**config.mk**
```make
export PLATFORM = asap7
export DESIGN_NAME = spi_master
export DESIGN_NICKNAME = d
export VERILOG_FILES = /design/src/rtl/spi_master.sv
export SDC_FILE = /design/constraint.sdc
export NUM_CORES = 1
export LEC_CHECK = 0
export BUFFER_PORTS_ARGS = -buffer_cell BUFx2_ASAP7_75t_R
export CAP_MARGIN = 20
export CORE_MARGIN = 2.5
export CORE_UTILIZATION = 60
export CORNER = TC
export DETAILED_ROUTE_END_ITERATION = 10
export PLACE_DENSITY_LB_ADDON = 0.3
export SLEW_MARGIN = 20
export SYNTH_ARGS = -nofsm -noshare
export SYNTH_HDL_FRONTEND = slang
export SYNTH_SLANG_ARGS = --single-unit
```
**constraint.sdc**
```tcl
# times in ps, capacitances in fF
create_clock -name clk_i -period 490 [get_ports clk_i]
set_input_delay 98 -clock clk_i [delete_from_list [all_inputs] [get_ports clk_i]]
set_output_delay 98 -clock clk_i [all_outputs]
set_load 2 [all_outputs]
```
**src/rtl/spi_master.sv**
```systemverilog
// SPI master: one DATA_WIDTH-bit full-duplex transfer per start request, CPOL/CPHA and SCK rate set by parameters.
// Build option: define SPI_MASTER_LSB_FIRST_EN to shift bit 0 first (default build shifts MSB first).
module spi_master #(
   parameter int unsigned DATA_WIDTH = 8,
   parameter int unsigned CLK_DIV    = 2,
   parameter bit          CPOL       = 1'b0,
   parameter bit          CPHA       = 1'b0
) (
   input  logic                  clk_i,
   input  logic                  rst_i,
   input  logic                  start_i,
   input  logic [DATA_WIDTH-1:0] data_i,
   output logic                  busy_o,
   output logic                  done_o,
   output logic [DATA_WIDTH-1:0] data_o,
   output logic                  nss_o,
   output logic                  sck_o,
   output logic                  sdo_o,
   input  logic                  sdi_i
);

   localparam int unsigned CW = (CLK_DIV > 1) ? $clog2(CLK_DIV) : 1;
   localparam int unsigned EW = $clog2(2 * DATA_WIDTH);
   localparam logic [CW-1:0] CNT_LAST  = CW'(CLK_DIV - 1);
   localparam logic [EW-1:0] EDGE_LAST = EW'(2 * DATA_WIDTH - 1);

`ifdef SPI_MASTER_LSB_FIRST_EN
   localparam bit LSB_FIRST = 1'b1;
`else
   localparam bit LSB_FIRST = 1'b0;
`endif

   typedef enum logic [2:0] {IDLE, LEAD, SHIFT, TRAIL, GAP} state_t;

   state_t                state;
   logic [CW-1:0]         cnt;
   logic [EW-1:0]         ecnt;
   logic [DATA_WIDTH-1:0] tx;
   logic [DATA_WIDTH-1:0] rx;
   logic                  cnt_done;
   logic                  sck_edge;
   logic                  leading;

   assign cnt_done = (cnt == CNT_LAST);
   assign sck_edge = cnt_done && ((state == LEAD) || (state == SHIFT));
   assign leading  = ~ecnt[0];

   function automatic logic first_bit(input logic [DATA_WIDTH-1:0] v);
      return LSB_FIRST ? v[0] : v[DATA_WIDTH-1];
   endfunction

   function automatic logic [DATA_WIDTH-1:0] shift_out(input logic [DATA_WIDTH-1:0] v);
      return LSB_FIRST ? (v >> 1) : (v << 1);
   endfunction

   function automatic logic [DATA_WIDTH-1:0] shift_in(input logic [DATA_WIDTH-1:0] v, input logic b);
      return LSB_FIRST ? {b, v[DATA_WIDTH-1:1]} : {v[DATA_WIDTH-2:0], b};
   endfunction

   always_ff @(posedge clk_i) begin
      if (rst_i) begin
         state  <= IDLE;
         cnt    <= '0;
         ecnt   <= '0;
         tx     <= '0;
         rx     <= '0;
         busy_o <= 1'b0;
         done_o <= 1'b0;
         data_o <= '0;
         nss_o  <= 1'b1;
         sck_o  <= CPOL;
         sdo_o  <= 1'b0;
      end else begin
         done_o <= 1'b0;
         if (state != IDLE)
            cnt <= cnt_done ? '0 : cnt + CW'(1);

         // Each SCK edge: even edge index is the leading edge, odd the trailing one
         if (sck_edge) begin
            sck_o <= CPOL ^ leading;
            ecnt  <= ecnt + EW'(1);
            if (leading == !CPHA) begin
               rx <= shift_in(rx, sdi_i);
            end else if (CPHA || (ecnt != EDGE_LAST)) begin
               sdo_o <= first_bit(tx);
               tx    <= shift_out(tx);
            end
         end

         case (state)
            IDLE: begin
               if (start_i) begin
                  state  <= LEAD;
                  busy_o <= 1'b1;
                  nss_o  <= 1'b0;
                  cnt    <= '0;
                  ecnt   <= '0;
                  rx     <= '0;
                  tx     <= CPHA ? data_i : shift_out(data_i);
                  if (!CPHA)
                     sdo_o <= first_bit(data_i);
               end
            end
            LEAD: begin
               if (cnt_done)
                  state <= SHIFT;
            end
            SHIFT: begin
               if (cnt_done && (ecnt == EDGE_LAST))
                  state <= TRAIL;
            end
            TRAIL: begin
               if (cnt_done) begin
                  state  <= GAP;
                  nss_o  <= 1'b1;
                  done_o <= 1'b1;
                  data_o <= rx;
               end
            end
            GAP: begin
               if (cnt_done) begin
                  state  <= IDLE;
                  busy_o <= 1'b0;
               end
            end
            default: state <= IDLE;
         endcase
      end
   end

endmodule

```
After elaboration in Yosys (flattened, before gate mapping):

Cells that the tools add are included.

* output and inout port bits: 13
* register bits after elaboration: 37

* add/sub/neg operators: 2
* reductions and logical operators: 12
* equal/unequal tests: 11
* bitwise operators: 2
* mux-type cells: 34

Operator list (number)
* $mux W8: 9
* $mux W3: 5
* $pmux W3 S5: 1
* $mux W1: 14
* $mux W4: 3
* $ne A2 B2 Y1 const B: 4
* $eq A3 B2 Y1 const B: 2
* $reduce_and A3 Y1: 2
* $reduce_and A5 Y1: 1
* $add A4 B1 Y4 const B: 1
* $eq A4 B4 Y1 const B: 1
* $ne A4 B4 Y1 const B: 1
* $pmux W1 S2: 2
* $reduce_bool A2 Y1: 2
* $eq A3 B1 Y1 const B: 1
* $eq A3 B3 Y1 const B: 1
* $logic_not A3 Y1: 1
* $reduce_bool A3 Y1: 1
* $logic_and A1 B1 Y1: 2
* $ne A2 B1 Y1 const B: 1
* $not A1 Y1: 2
* $reduce_and A2 Y1: 1
* $reduce_or A2 Y1: 1
* $add A1 B1 Y1 const B: 1
* $logic_or A1 B1 Y1: 1

Logic depth before layout (Yosys ltp):

Gate-level depths: netlist (run 1).

* depth after elaboration: 6
* depth in mapped cells: 7
* mapped depth without buffers: 4

Least setup slack after synthesis (run 1):

OpenSTA, ideal clock, no wires.

* path type: input to register
* start point: input port start_i
* end point: register sdo_o
* data required time: 469.4 ps
* slack: 238.1 ps
* setup time: 20.6 ps
* buffers on the path: 2
* stages: 6
* data arrival time: 231.2 ps
* cell sequence: AND4x1 BUFx6f BUFx12f NAND2x1 OA211x2 AOI211x1

* word-level cells in the longest chain between the ends: 2

Ends and longest elaborated chain
* from (decl): RTL line 11 `input logic start_i,`
* $mux W1: RTL line 92 `if (start_i) begin`
* $mux W1: RTL line 90 `case (state)`
* to (signal assigned): RTL line 85 `sdo_o <= first_bit(tx);`
* to (signal assigned): RTL line 101 `sdo_o <= first_bit(data_i);`
* to (decl): RTL line 18 `output logic sdo_o,`

Every way passes these cells.
A chain may end at the register's enable or synchronous reset.

Worst setup path after layout (run 1):

* start point: register state[0]
* end point: register rx[5]

* word-level cells in the longest chain between the ends: 6
* elaborated cells on any way between the ends: 8
* those cells by class: eq/ne (2); mux (3); reduce/logical (3)

Ends and longest elaborated chain
* from (decl): RTL line 35 `state_t state;`
* from (signal assigned): RTL line 62 `state <= IDLE;`
* from (signal assigned): RTL line 93 `state <= LEAD;`
* from (signal assigned): RTL line 106 `state <= SHIFT;`
* $eq A3 B1 Y1 / $eq A3 B2 Y1 (equally long branches): RTL line 45 `assign sck_edge = cnt_done && ((state == LEAD) || (state == SHIFT));`
* $logic_or A1 B1 Y1: RTL line 45
* $logic_and A1 B1 Y1: RTL line 45
* $mux W8: RTL line 79 `if (sck_edge) begin`
* $mux W8: RTL line 92
* $mux W8 (*): RTL line 90
* to (signal assigned): RTL line 83 `rx <= shift_in(rx, sdi_i);`
* to (decl): RTL line 39 `logic [DATA_WIDTH-1:0] rx;`

Mark *: on every way between the ends. The rest lies on a longest branch, timed or not.

==> results_tabular.tex, run 1 <==
\begin{tabular}{lr}
\hline
Metric & Value \\
\hline
\multicolumn{2}{l}{\textbf{Detailed routing}} \\
\quad DRC violation count after routing & 0 \\
\quad DRC violation total after the first TritonRoute iteration & 79 \\
\quad Number of vias after detailed routing & 1612 \\
\quad Remaining antenna violation count after routing & 0 \\
\quad Via count normalized by instance count & 6.37 \\
\quad Routed wire per std cell & 1.71 um \\
\quad Wirelength, routed & 432 um \\
\quad First-pass iteration count of the detailed router & 4 \\
\multicolumn{2}{l}{\textbf{Timing}} \\
\quad Slew of the pin with the lowest slew margin & 154 ps \\
\quad Relative slew slack & 51.9\% \\
\quad Setup TNS Final & 0 ps \\
\quad Fraction of the cycle the final worst path needs & 61.6\% \\
\quad Achievable frequency & 3310 MHz \\
\quad Final Hold Fails & 0 \\
\quad Final slew viol count & 0 \\
\quad Final critical-path required period & 302 ps \\
\quad RSZ-0062 raised after global routing & no \\
\quad Final setup fails & 0 \\
\quad Setup Skew & 6.15 ps \\
\multicolumn{2}{l}{\textbf{Finish}} \\
\quad Number of fill cells in the layout & 210 \\
\quad Area of all placed cells without fillers & 28.0 um\^{}2 \\
\quad Diodes inserted & 0 \\
\quad Net count of the finished layout & 218 \\
\quad Share of final-layout standard cells stronger than drive strength 1 & 38.6\% \\
\quad Area added between synthesis and finish & 8.78\% \\
\multicolumn{2}{l}{\textbf{Worst setup path}} \\
\quad Class of the most critical setup path & reg -> reg \\
\quad Cells along the critical path & AND4x1 > BUFx3 > NOR2x1 > OA211x2 \\
\quad Required time at the endpoint of the critical path & 539 ps \\
\quad Startpoint type of the worst setup path & register \\
\quad Slowest stage cell on the critical path & DFFHQNx1\_ASAP7\_75t\_R \\
\quad Worst reg2reg path depth & 4 \\
\quad R2R Path Start & state[0] \\
\quad Flop-to-flop setup slack & 188 ps \\
\quad Delay of the slowest cell on the worst path & 91 ps \\
\quad R2R Path End & rx[5] \\
\quad Arrival time of data at the critical path endpoint & 351 ps \\
\quad Crit path max fanout & 28 \\
\quad Nature of the critical path endpoint & register \\
\multicolumn{2}{l}{\textbf{Logic synthesis}} \\
\quad Gate count of the mapped netlist & 187 \\
\quad Synth warn & 1 \\
\quad Flops \& latches, synth & 37 \\
\quad Post-synth top area share & 41.9\% \\
\quad Post-synth net total & 199 \\
\quad Top post-synthesis cells by area & DFFHQNx1\_ASAP7\_75t\_R 42\%, OA211x2\_ASAP7\_75t\_R 12\%, NAND2x1\_ASAP7\_75t\_R 9.2\% \\
\quad Register area share after synthesis & 41.9\% \\
\quad Leading area contributor after synthesis & DFFHQNx1\_ASAP7\_75t\_R \\
\quad Average footprint of a synthesized cell & 0.138 um\^{}2 \\
\quad Number of distinct library cells after synthesis & 27 \\
\quad Cell area after synthesis & 25.7 um\^{}2 \\
\multicolumn{2}{l}{\textbf{Global routing}} \\
\quad Maximum number of pins on one net before global-route repair & 29 \\
\quad Global-route wire length before repair & 705 um \\
\quad Via count of the first global-routing pass & 1521 \\
\quad Total global routing overflow & 0 \\
\quad GRT Total Usage & 4.02\% \\
\multicolumn{2}{l}{\textbf{Clocking}} \\
\quad Clk root buf & BUFx2\_ASAP7\_75t\_R \\
\quad Number of post-CTS setup repair buffers & 0 \\
\quad Count of hold buffers inserted by post-cts repair & 0 \\
\quad Worst-case clock buffer depth & 2 \\
\quad H-tree Lvls & 2 \\
\quad CTS clk-pin slew, worst paths & 37 ps \\
\quad Sinks on Clock Net & 37 \\
\quad Cts repair resizes & 0 \\
\quad CTS buffer count & 5 \\
\quad Clock tree from TritonCTS & built \\
\quad Clock latency at the later pin of the worst-skew pair & 53 ps \\
\multicolumn{2}{l}{\textbf{Outcome}} \\
\quad Status & complete, no violations \\
\multicolumn{2}{l}{\textbf{Placed design}} \\
\quad Routability-driven placement congestion ratio & 0.490 \\
\quad Cell area after placement & 27.2 um\^{}2 \\
\quad Detailed placement HPWL & 317 um \\
\quad Count of input and output buffers & 24 \\
\multicolumn{2}{l}{\textbf{Power}} \\
\quad Int Pwr & 176 uW \\
\quad Net switching power of the design & 81.3 uW \\
\quad Combinational Power Share & 30.9\% \\
\quad Total power & 257 uW \\
\quad Sequential cell fraction of total power & 47.6\% \\
\quad Peak supply drop & 4.10 mV \\
\quad Pwr per Cell Area & 9190 nW/um\^{}2 \\
\quad Clock share of power & 21.5\% \\
\quad Static leakage & 24.5 nW \\
\quad Switching Fraction & 31.6\% \\
\multicolumn{2}{l}{\textbf{Die}} \\
\quad Std-Cell Core Area & 40.2 um\^{}2 \\
\quad Total Die Area & 133 um\^{}2 \\
\quad DIE WIDTH & 11.5 um \\
\quad Std-Cell Rows & 23 \\
\quad Effective utilization at floorplan & 63.9\% \\
\quad Overall die height & 11.5 um \\
\quad IO Count & 25 \\
\multicolumn{2}{l}{\textbf{Worst hold path}} \\
\quad Worst hold stages & 1 \\
\quad Classification of the worst-slack hold path & reg -> reg \\
\quad Startpoint of the most critical hold path & tx[5] \\
\quad Capture endpoint of the worst hold path & tx[5] \\
\multicolumn{2}{l}{\textbf{Flow run}} \\
\quad Count of max-cap constraint violations & 0 \\
\hline
\end{tabular}
==> worst max-delay path: cells and delay by family, from the launching register on <==
| kind | cells | cell delay [ps] |
|---|---|---|
| AOI/OAI and AO/OA | 1 | 59 |
| buffers and inverters | 1 | 46 |
| DFF | 1 | 91 |
| and+or+nand+nor | 2 | 97 |
==> layout by cell type, fill, tap and decap left out, types with 2 or more instances in the layout <==
| cell | instances |
|---|---|
| DFFHQNx1_ASAP7_75t_R | 37 |
| OR2x2_ASAP7_75t_R | 8 |
| AOI211x1_ASAP7_75t_R | 8 |
| OA211x2_ASAP7_75t_R | 26 |
| NOR2x1_ASAP7_75t_R | 2 |
| BUFx2_ASAP7_75t_R | 29 |
| OA21x2_ASAP7_75t_R | 3 |
| OR3x1_ASAP7_75t_R | 4 |
| AND2x2_ASAP7_75t_R | 4 |
| AND3x1_ASAP7_75t_R | 4 |
| XNOR2x2_ASAP7_75t_R | 3 |
| AO21x1_ASAP7_75t_R | 2 |
| BUFx4f_ASAP7_75t_R | 2 |
| OR4x1_ASAP7_75t_R | 4 |
| OAI21x1_ASAP7_75t_R | 2 |
| NAND2x1_ASAP7_75t_R | 27 |
| INVx1_ASAP7_75t_R | 28 |
| AND4x1_ASAP7_75t_R | 6 |
==> power by group through the flow <==
| stage | Combinational (mW) | Sequential, mW | Clock (mW) |
|---|---|---|---|
| after floorplan | 0.0887 | 0.121 | 0 |
| after global placement | 0.0779 | 0.126 | 0 |
| after detailed placement | 0.0797 | 0.127 | 0 |
| after CTS | 0.0799 | 0.122 | 0.0558 |
| after global routing | 0.0840 | 0.124 | 0.0584 |
| final | 0.0795 | 0.123 | 0.0552 |
==> sequential cells by signal, summed over array words and instances, names as in the netlist, 3 cells and up <==
name,flops
data_o,8
rx,8
tx,8
ecnt,4
state,3
==> logic make-up after synthesis <==
group	share of synthesized area (%)
compound gates	20.0
xor+xnor	3.85
buf+inv	11.4
flops	41.9
simple gates	22.8
==> cell usage after synthesis <==
master and count:
OA21x2_ASAP7_75t_R 3, XOR2x2_ASAP7_75t_R 1, AND3x1_ASAP7_75t_R 4, XNOR2x1_ASAP7_75t_R 1, AND5x2_ASAP7_75t_R 1, BUFx6f_ASAP7_75t_R 4, NOR2x1_ASAP7_75t_R 2, XNOR2x2_ASAP7_75t_R 3
DFFHQNx1_ASAP7_75t_R 37, AOI211x1_ASAP7_75t_R 8, OR2x2_ASAP7_75t_R 8, AND2x2_ASAP7_75t_R 4, OA211x2_ASAP7_75t_R 26, AO21x1_ASAP7_75t_R 2, OR5x1_ASAP7_75t_R 1, OR3x1_ASAP7_75t_R 4
XOR2x1_ASAP7_75t_R 1, OR4x1_ASAP7_75t_R 4, BUFx2_ASAP7_75t_R 4, AND4x1_ASAP7_75t_R 6, BUFx4f_ASAP7_75t_R 2, NOR2x2_ASAP7_75t_R 1, BUFx12f_ASAP7_75t_R 2, NAND2x1_ASAP7_75t_R 27
OAI21x1_ASAP7_75t_R 2, INVx1_ASAP7_75t_R 28, BUFx3_ASAP7_75t_R 1
==> stage by stage <==
stage	instances	hold WS (ps)	util [%]	worst slack, ps
after global routing	253	60.7	69.6	176
after floorplan	187	55.7	-	238
after detailed placement	245	58.0	67.6	176
after global placement	245	57.5	67.6	182
final	253	57.2	69.6	188
after CTS	253	57.9	69.6	193
==> layout make-up <==
type                    instances  area, um^2  area share (%)
well taps                      46        1.34            4.79
flip-flops and latches         37        10.8            38.5
inverters                      28        1.22            4.38
clock buffers                   8       0.802            2.86
multi-input cells             109        12.0            42.9
repair buffers                 25        1.84            6.56
==> routing by layer <==
| layer | routed length [um] | track usage [%] |
|---|---|---|
| M2 | 169 | 8.70 |
| M3 | 209 | 7.50 |
| M4 | 35 | 2.01 |
| M5 | 18 | 1.42 |
| M6 | 0 | 0 |
| M7 | 0 | 0 |
==> worst max path at each step <==
stage | startpoint | to | depth (start not counted)
final | state[0] | rx[5] | 4
after global placement | start_i | rx[5] | 5
after CTS | state[0] | rx[5] | 4
after global routing | state[0] | rx[5] | 4
after detailed placement | start_i | rx[1] | 5
after floorplan | start_i | sdo_o | 6
No activity file was read; power rests on OpenSTA's default activity.
==> inputs of run 2 (changes only) <==
--- a/config.mk
+++ b/config.mk
@@ -8,7 +8,7 @@
 export BUFFER_PORTS_ARGS = -buffer_cell BUFx2_ASAP7_75t_R
 export CAP_MARGIN = 20
 export CORE_MARGIN = 2.5
-export CORE_UTILIZATION = 60
+export CORE_UTILIZATION = 52
 export CORNER = TC
 export DETAILED_ROUTE_END_ITERATION = 10
 export PLACE_DENSITY_LB_ADDON = 0.3
==> constraint.sdc (replaced) <==
# times in ps, capacitances in fF
create_clock -name clk_i -period 250 [get_ports clk_i]
set_input_delay 50 -clock clk_i [delete_from_list [all_inputs] [get_ports clk_i]]
set_output_delay 50 -clock clk_i [all_outputs]
set_load 2 [all_outputs]
==> results_tabular.tex, run 2 (synthesis results as in run 1) <==
\begin{tabular}{lr}
\hline
Metric & Value \\
\hline
\multicolumn{2}{l}{\textbf{Die}} \\
\quad IO Count & 25 (unchanged) \\
\quad DIE WIDTH & 12.0 um (+4.2\%) \\
\quad Std-Cell Rows & 25 (+8.7\%) \\
\quad Effective utilization at floorplan & 54.7\% (-9.2 points) \\
\quad Total Die Area & 145 um\^{}2 (+8.6\%) \\
\quad Std-Cell Core Area & 47.0 um\^{}2 (+17\%) \\
\quad Overall die height & 12.0 um (+4.2\%) \\
\multicolumn{2}{l}{\textbf{Timing}} \\
\quad Final slew viol count & 0 (unchanged) \\
\quad Slew of the pin with the lowest slew margin & 60.4 ps (-93.5 ps) \\
\quad Worst hold slack across all endpoints & 15.0 ps (-42.3 ps) \\
\quad Final Hold Fails & 0 (unchanged) \\
\quad Fraction of the cycle the final worst path needs & 97.6\% (+36 points) \\
\quad Final setup fails & 0 (unchanged) \\
\quad Achievable frequency & 4100 MHz (+24\%) \\
\quad Final critical-path required period & 244 ps (-58.0 ps) \\
\quad Relative slew slack & 81.1\% (+29 points) \\
\quad Setup Skew & 4.66 ps (-1.49 ps) \\
\multicolumn{2}{l}{\textbf{Detailed routing}} \\
\quad Remaining antenna violation count after routing & 0 (unchanged) \\
\quad Number of vias after detailed routing & 1673 (+3.8\%) \\
\quad Sum of M4 wire segment lengths after detailed routing & 39 um (+11\%) \\
\quad Routed wire per std cell & 1.70 um (-0.22\%) \\
\quad M3 WL post-DR & 223 um (+6.7\%) \\
\quad First-pass iteration count of the detailed router & 2 (-2) \\
\quad WL M2 & 182 um (+7.7\%) \\
\quad DRC violation total after the first TritonRoute iteration & 50 (-37\%) \\
\quad DRC violation count after routing & 0 (unchanged) \\
\quad Wirelength, routed & 460 um (+6.5\%) \\
\quad Via count normalized by instance count & 6.20 (-2.8\%) \\
\multicolumn{2}{l}{\textbf{Clocking}} \\
\quad CTS buffer count & 5 (unchanged) \\
\quad Sinks on Clock Net & 37 (unchanged) \\
\quad Count of hold buffers inserted by post-cts repair & 0 (unchanged) \\
\quad Clk root buf & BUFx2\_ASAP7\_75t\_R \\
\quad Worst-case clock buffer depth & 2 (unchanged) \\
\quad Clock tree from TritonCTS & built \\
\quad Clock latency at the later pin of the worst-skew pair & 52 ps (about the same) \\
\quad H-tree Lvls & 2 (unchanged) \\
\quad CTS clk-pin slew, worst paths & 34 ps (-2 ps) \\
\multicolumn{2}{l}{\textbf{Placed design}} \\
\quad Detailed placement HPWL & 337 um (+6.4\%) \\
\quad Cell area after placement & 28.4 um\^{}2 (+4.6\%) \\
\quad Routability-driven placement congestion ratio & 0.535 (+9.1\%) \\
\quad Count of input and output buffers & 24 (unchanged) \\
\quad Total placed cells including tap cells & 260 (+6.1\%) \\
\multicolumn{2}{l}{\textbf{Finish}} \\
\quad Net count of the finished layout & 231 (+6.0\%) \\
\quad Area of all placed cells without fillers & 29.3 um\^{}2 (+4.8\%) \\
\quad Non-filler cells, final & 270 (+6.7\%) \\
\quad Core occupancy in the finished layout & 62.4\% (-7.1 points) \\
\quad Share of final-layout standard cells stronger than drive strength 1 & 42.7\% (+4.1 points) \\
\quad Area of combinational cells with multiple inputs & 12.2 um\^{}2 (+1.5\%) \\
\quad Most frequent standard cell in the layout excluding fill and tap cells & DFFHQNx1\_ASAP7\_75t\_R \\
\quad Most frequent cells in the layout & 36 x DFFHQNx1\_ASAP7\_75t\_R, 30 x BUFx2\_ASAP7\_75t\_R, 28 x INVx1\_ASAP7\_75t\_R, 27 x NAND2x1\_ASAP7\_75t\_R, 26 x OA211x2\_ASAP7\_75t\_R \\
\quad Registers with the most flip-flops & data\_o: 8 flops, rx: 8 flops, tx: 8 flops \\
\quad Number of fill cells in the layout & 233 (+11\%) \\
\quad Sequential standard cell area & 10.8 um\^{}2 (+0.14\%) \\
\quad Area added between synthesis and finish & 14.0\% \\
\quad Diodes inserted & 0 (unchanged) \\
\multicolumn{2}{l}{\textbf{Worst hold path}} \\
\quad Classification of the worst-slack hold path & in -> reg \\
\multicolumn{2}{l}{\textbf{Worst setup path}} \\
\quad Cell type group with the largest total delay on the critical path & simple AND/OR/NAND/NOR gates \\
\quad Crit path max fanout & 5 (-82\%) \\
\quad Nature of the critical path endpoint & register \\
\quad Delay of the slowest cell on the worst path & 76 ps (-14 ps) \\
\quad Startpoint type of the worst setup path & register \\
\quad Worst Path Buf+Inv & 0 (-1) \\
\quad Cells along the critical path & XNOR2x1 > OR5x1 > XOR2x2 > AND2x2 \\
\quad Slowest stage cell on the critical path & DFFHQNx2\_ASAP7\_75t\_R \\
\quad Class of the most critical setup path & reg -> reg \\
\quad Arrival time of data at the critical path endpoint & 286 ps (-65 ps) \\
\quad Required time at the endpoint of the critical path & 292 ps (-247 ps) \\
\multicolumn{2}{l}{\textbf{Global routing}} \\
\quad GRT Total Usage & 3.75\% (-0.27 points) \\
\quad Via count of the first global-routing pass & 1493 (-1.8\%) \\
\quad Global-route wire length before repair & 714 um (+1.3\%) \\
\quad Maximum number of pins on one net before global-route repair & 20 (-31\%) \\
\quad Total global routing overflow & 0 (unchanged) \\
\multicolumn{2}{l}{\textbf{Power}} \\
\quad Peak supply drop & 3.97 mV (-3.3\%) \\
\quad Pwr per Cell Area & 17400 nW/um\^{}2 (+90\%) \\
\quad Static leakage & 26.8 nW (+9.5\%) \\
\multicolumn{2}{l}{\textbf{Flow run}} \\
\quad Count of max-cap constraint violations & 0 (unchanged) \\
\multicolumn{2}{l}{\textbf{Outcome}} \\
\quad Status & complete, no violations \\
\hline
\end{tabular}
run 2: cell types whose count changed in the layout (fill, tap and decap cells not counted), sizes merged:
cell / before / now
INV: 28 / 29
BUF: 33 / 44
AND5: 1 / 2
run 2: through the flow:
| stage | total power [mW] | TNS (ps) | setup slack, ps |
|---|---|---|---|
| detailed placement | 0.420 | -57.4 | -7.00 |
| finish | 0.511 | 0 | 6.09 |
| global route | 0.528 | -2.10 | -1.24 |
| CTS | 0.506 | 0 | 0.482 |
| global placement | 0.415 | -16.2 | -2.12 |
| floorplan | 0.411 | 0 | 1.16 |
run 2: where the power goes:
part / internal [mW] / total, mW / switching, mW / leakage [nW]
Combinational: 0.0946 / 0.188 / 0.0929 / 17.9
Clock: 0.0332 / 0.0910 / 0.0578 / 0.622
Sequential: 0.214 / 0.233 / 0.0186 / 8.23
Total: 0.342 / 0.511 / 0.169 / 26.8
run 2: layout make-up:
class	instances	area share [%]
multi-input cells	110	41.5
flip-flops and latches	37	36.8
repair buffers	37	10.4
well taps	50	4.97
inverters	28	4.17
clock buffers	7	1.89
clock inverters	1	0.248
run 2: timing repair:
| action | CTS | global route |
|---|---|---|
| gates cloned | 0 | 1 |
| gates resized for setup | 2 | 0 |
| setup endpoints to repair | 17 | 9 |
| setup buffers | 0 | 1 |
| pin swaps | 2 | 1 |
run 2: final timing paths:
kind	startpoint	to	slack [ps]	cells past startpoint
setup / recovery	state[0]	ecnt[2]	6	4
setup reg to reg	state[0]	ecnt[2]	6	4
hold reg to reg	tx[7]	tx[7]	57	1
hold / removal	rst_i	tx[4]	15	2
run 2: routing by layer:
metal | global-route usage [%] | up-vias | share of wire, %
M3 | 7.19 | 85 | 48
M6 | 0 | 0 | 0
M2 | 7.88 | 878 | 40
M7 | 0 | - | 0
M4 | 2.11 | 17 | 8.5
M5 | 1.05 | 0 | 2.8
M1 | - | 693 | -
==> inputs of run 3 (changes only) <==
--- a/config.mk
+++ b/config.mk
@@ -5,6 +5,7 @@
 export SDC_FILE = /design/constraint.sdc
 export NUM_CORES = 1
 export LEC_CHECK = 0
+export ABC_CLOCK_PERIOD_IN_PS = 250
 export BUFFER_PORTS_ARGS = -buffer_cell BUFx2_ASAP7_75t_R
 export CAP_MARGIN = 20
 export CORE_MARGIN = 2.5
@@ -12,6 +13,7 @@
 export CORNER = TC
 export DETAILED_ROUTE_END_ITERATION = 10
 export PLACE_DENSITY_LB_ADDON = 0.3
+export REMOVE_ABC_BUFFERS = 1
 export SLEW_MARGIN = 20
 export SYNTH_ARGS = -nofsm -noshare
 export SYNTH_HDL_FRONTEND = slang
==> constraint.sdc (replaced) <==
# times in ps, capacitances in fF
create_clock -name clk_i -period 250 [get_ports clk_i]
set_input_delay 75 -clock clk_i [delete_from_list [all_inputs] [get_ports clk_i]]
set_output_delay 75 -clock clk_i [all_outputs]
set_load 2 [all_outputs]
==> results_tabular.tex, run 3 (synthesis results as in run 1) <==
\begin{tabular}{lr}
\hline
Metric & Value \\
\hline
\multicolumn{2}{l}{\textbf{Outcome}} \\
\quad Status & complete, no violations \\
\multicolumn{2}{l}{\textbf{Die}} \\
\quad Total Die Area & 145 um\^{}2 (unchanged) \\
\quad Effective utilization at floorplan & 54.7\% (unchanged) \\
\quad Overall die height & 12.0 um (unchanged) \\
\quad Std-Cell Rows & 25 (unchanged) \\
\quad IO Count & 25 (unchanged) \\
\quad Std-Cell Core Area & 47.0 um\^{}2 (unchanged) \\
\quad DIE WIDTH & 12.0 um (unchanged) \\
\multicolumn{2}{l}{\textbf{Finish}} \\
\quad Most frequent cells in the layout & 36 x DFFHQNx1\_ASAP7\_75t\_R, 30 x BUFx2\_ASAP7\_75t\_R, 27 x INVx1\_ASAP7\_75t\_R, 27 x NAND2x1\_ASAP7\_75t\_R, 26 x OA211x2\_ASAP7\_75t\_R \\
\quad Net count of the finished layout & 233 (+0.87\%) \\
\quad Area of all placed cells without fillers & 29.8 um\^{}2 (+1.6\%) \\
\quad Share of final-layout standard cells stronger than drive strength 1 & 44.6\% (+1.9 points) \\
\quad Area added between synthesis and finish & 15.9\% \\
\quad Registers with the most flip-flops & data\_o: 8 flops, rx: 8 flops, tx: 8 flops \\
\quad Diodes inserted & 0 (unchanged) \\
\quad Most frequent standard cell in the layout excluding fill and tap cells & DFFHQNx1\_ASAP7\_75t\_R \\
\multicolumn{2}{l}{\textbf{Timing}} \\
\quad Fraction of the cycle the final worst path needs & 98.5\% (+0.92 points) \\
\quad Final critical-path required period & 246 ps (+2.31 ps) \\
\quad Relative slew slack & 82.8\% (+1.7 points) \\
\quad Final slew viol count & 0 (unchanged) \\
\quad Slew of the pin with the lowest slew margin & 54.9 ps (-5.44 ps) \\
\quad Worst hold slack across all endpoints & 51.5 ps (+36.5 ps) \\
\quad Achievable frequency & 4060 MHz (-0.94\%) \\
\quad Final Hold Fails & 0 (unchanged) \\
\quad RSZ-0062 raised after global routing & yes \\
\quad Setup Skew & 6.07 ps (+1.42 ps) \\
\quad Final setup fails & 0 (unchanged) \\
\multicolumn{2}{l}{\textbf{Worst setup path}} \\
\quad Slowest stage cell on the critical path & DFFHQNx2\_ASAP7\_75t\_R \\
\quad Class of the most critical setup path & reg -> reg \\
\quad Nature of the critical path endpoint & register \\
\quad Required time at the endpoint of the critical path & 290 ps (about the same) \\
\quad Cells along the critical path & XNOR2x1 > OR5x1 > XOR2x2 > AND2x2 \\
\quad Startpoint type of the worst setup path & register \\
\quad Crit path max fanout & 5 (unchanged) \\
\quad Delay of the slowest cell on the worst path & 83 ps (+7 ps) \\
\quad Arrival time of data at the critical path endpoint & 287 ps (about the same) \\
\multicolumn{2}{l}{\textbf{Clocking}} \\
\quad CTS buffer count & 5 (unchanged) \\
\quad Clock tree from TritonCTS & built \\
\quad Clk root buf & BUFx2\_ASAP7\_75t\_R \\
\quad Clock latency at the later pin of the worst-skew pair & 53 ps (about the same) \\
\quad Worst-case clock buffer depth & 2 (unchanged) \\
\quad Sinks on Clock Net & 37 (unchanged) \\
\quad Count of hold buffers inserted by post-cts repair & 0 (unchanged) \\
\quad H-tree Lvls & 2 (unchanged) \\
\quad CTS clk-pin slew, worst paths & 36 ps (+2 ps) \\
\multicolumn{2}{l}{\textbf{Power}} \\
\quad Peak supply drop & 3.25 mV (-18\%) \\
\quad Sequential cell fraction of total power & 43.9\% (-1.6 points) \\
\quad Combinational Power Share & 34.6\% (-2.1 points) \\
\quad Static leakage & 28.1 nW (+4.9\%) \\
\quad Int Pwr & 368 uW (+7.7\%) \\
\quad Total power & 534 uW (+4.4\%) \\
\quad Net switching power of the design & 166 uW (-2.2\%) \\
\quad Switching Fraction & 31.0\% (-2.1 points) \\
\quad Clock share of power & 21.5\% (+3.7 points) \\
\quad Pwr per Cell Area & 17900 nW/um\^{}2 (+2.7\%) \\
\multicolumn{2}{l}{\textbf{Global routing}} \\
\quad GRT Total Usage & 3.71\% (-0.038 points) \\
\quad Global-route wire length before repair & 723 um (+1.3\%) \\
\quad Maximum number of pins on one net before global-route repair & 29 (+45\%) \\
\quad Total global routing overflow & 0 (unchanged) \\
\quad Via count of the first global-routing pass & 1590 (+6.5\%) \\
\multicolumn{2}{l}{\textbf{Detailed routing}} \\
\quad Via count normalized by instance count & 6.13 (-1.1\%) \\
\quad First-pass iteration count of the detailed router & 2 (unchanged) \\
\quad Number of vias after detailed routing & 1667 (-0.36\%) \\
\quad WL M2 & 187 um (+2.7\%) \\
\quad M3 WL post-DR & 230 um (+3.1\%) \\
\quad Sum of M4 wire segment lengths after detailed routing & 37 um (-5.1\%) \\
\quad Remaining antenna violation count after routing & 0 (unchanged) \\
\quad Routed wire per std cell & 1.69 um (-0.52\%) \\
\quad DRC violation count after routing & 0 (unchanged) \\
\quad DRC violation total after the first TritonRoute iteration & 70 (+40\%) \\
\quad Wirelength, routed & 461 um (+0.22\%) \\
\multicolumn{2}{l}{\textbf{Placed design}} \\
\quad Detailed placement HPWL & 329 um (-2.4\%) \\
\quad Routability-driven placement congestion ratio & 0.508 (-5.1\%) \\
\quad Count of input and output buffers & 24 (unchanged) \\
\quad Cell area after placement & 28.3 um\^{}2 (-0.62\%) \\
\multicolumn{2}{l}{\textbf{Flow run}} \\
\quad Count of max-cap constraint violations & 0 (unchanged) \\
\multicolumn{2}{l}{\textbf{Worst hold path}} \\
\quad Classification of the worst-slack hold path & in -> reg \\
\hline
\end{tabular}
## run 3: path summary, 6_finish.rpt
| check | depth (start not counted) | from | endpoint | slack (ps) |
|---|---|---|---|---|
| worst max-delay path | 4 | state[1] | ecnt[2] | 4 |
| worst min-delay path | 2 | sdi_i | rx[0] | 51 |
| worst max register to register | 4 | state[1] | ecnt[2] | 4 |
| worst min register to register | 1 | tx[3] | tx[3] | 57 |
## run 3: worst max-delay path: cells and delay by family (launching register included)
family           cells  cell delay (ps)
AND/OR/NAND/NOR      2               74
XOR/XNOR             2               74
flip-flops           1               83
## run 3: per-layer routing
metal	global-route usage (%)	part of all wire, %	vias to the layer above
M7	0	0	-
M3	7.40	50	66
M5	0.745	1.3	0
M6	0	0	0
M2	7.68	41	894
M1	-	-	692
M4	2.14	8.0	15
## run 3: power by group through the flow
| stage | clock network [mW] | registers, mW | logic, mW |
|---|---|---|---|
| after floorplan | 0 | 0.244 | 0.135 |
| after global placement | 0 | 0.242 | 0.170 |
| after detailed placement | 0 | 0.243 | 0.172 |
| after CTS | 0.115 | 0.235 | 0.175 |
| after global routing | 0.120 | 0.236 | 0.194 |
| final | 0.115 | 0.235 | 0.185 |
## run 3: layout make-up
cell class                      count  area (um^2)
Fill cell                         243         17.2
Multi-Input combinational cell    109         12.1
Sequential cell                    37         10.8
Timing Repair Buffer               40         3.41
Tap cell                           50         1.46
Inverter                           28         1.24
Clock buffer                        8        0.846
## run 3: stage by stage
step	worst slack (ps)	util [%]	cells	setup TNS [ps]
3_3_place_gp	-13.2	60.1	258	-105
3_5_place_dp	-16.4	60.1	258	-129
2_1_floorplan	-88.5	-	174	-1525
4_1_cts	4.35	62.3	267	0
5_1_grt	-1.91	63.4	272	-6.29
6_report	3.78	63.4	272	0
## run 3: what timing repair did
| action | in CTS | in global routing |
|---|---|---|
| setup endpoints to repair | 9 | 6 |
| cloned | 0 | 2 |
| setup buffers | 1 | 3 |
| resized for setup | 2 | 6 |
| pin swaps | 1 | 2 |
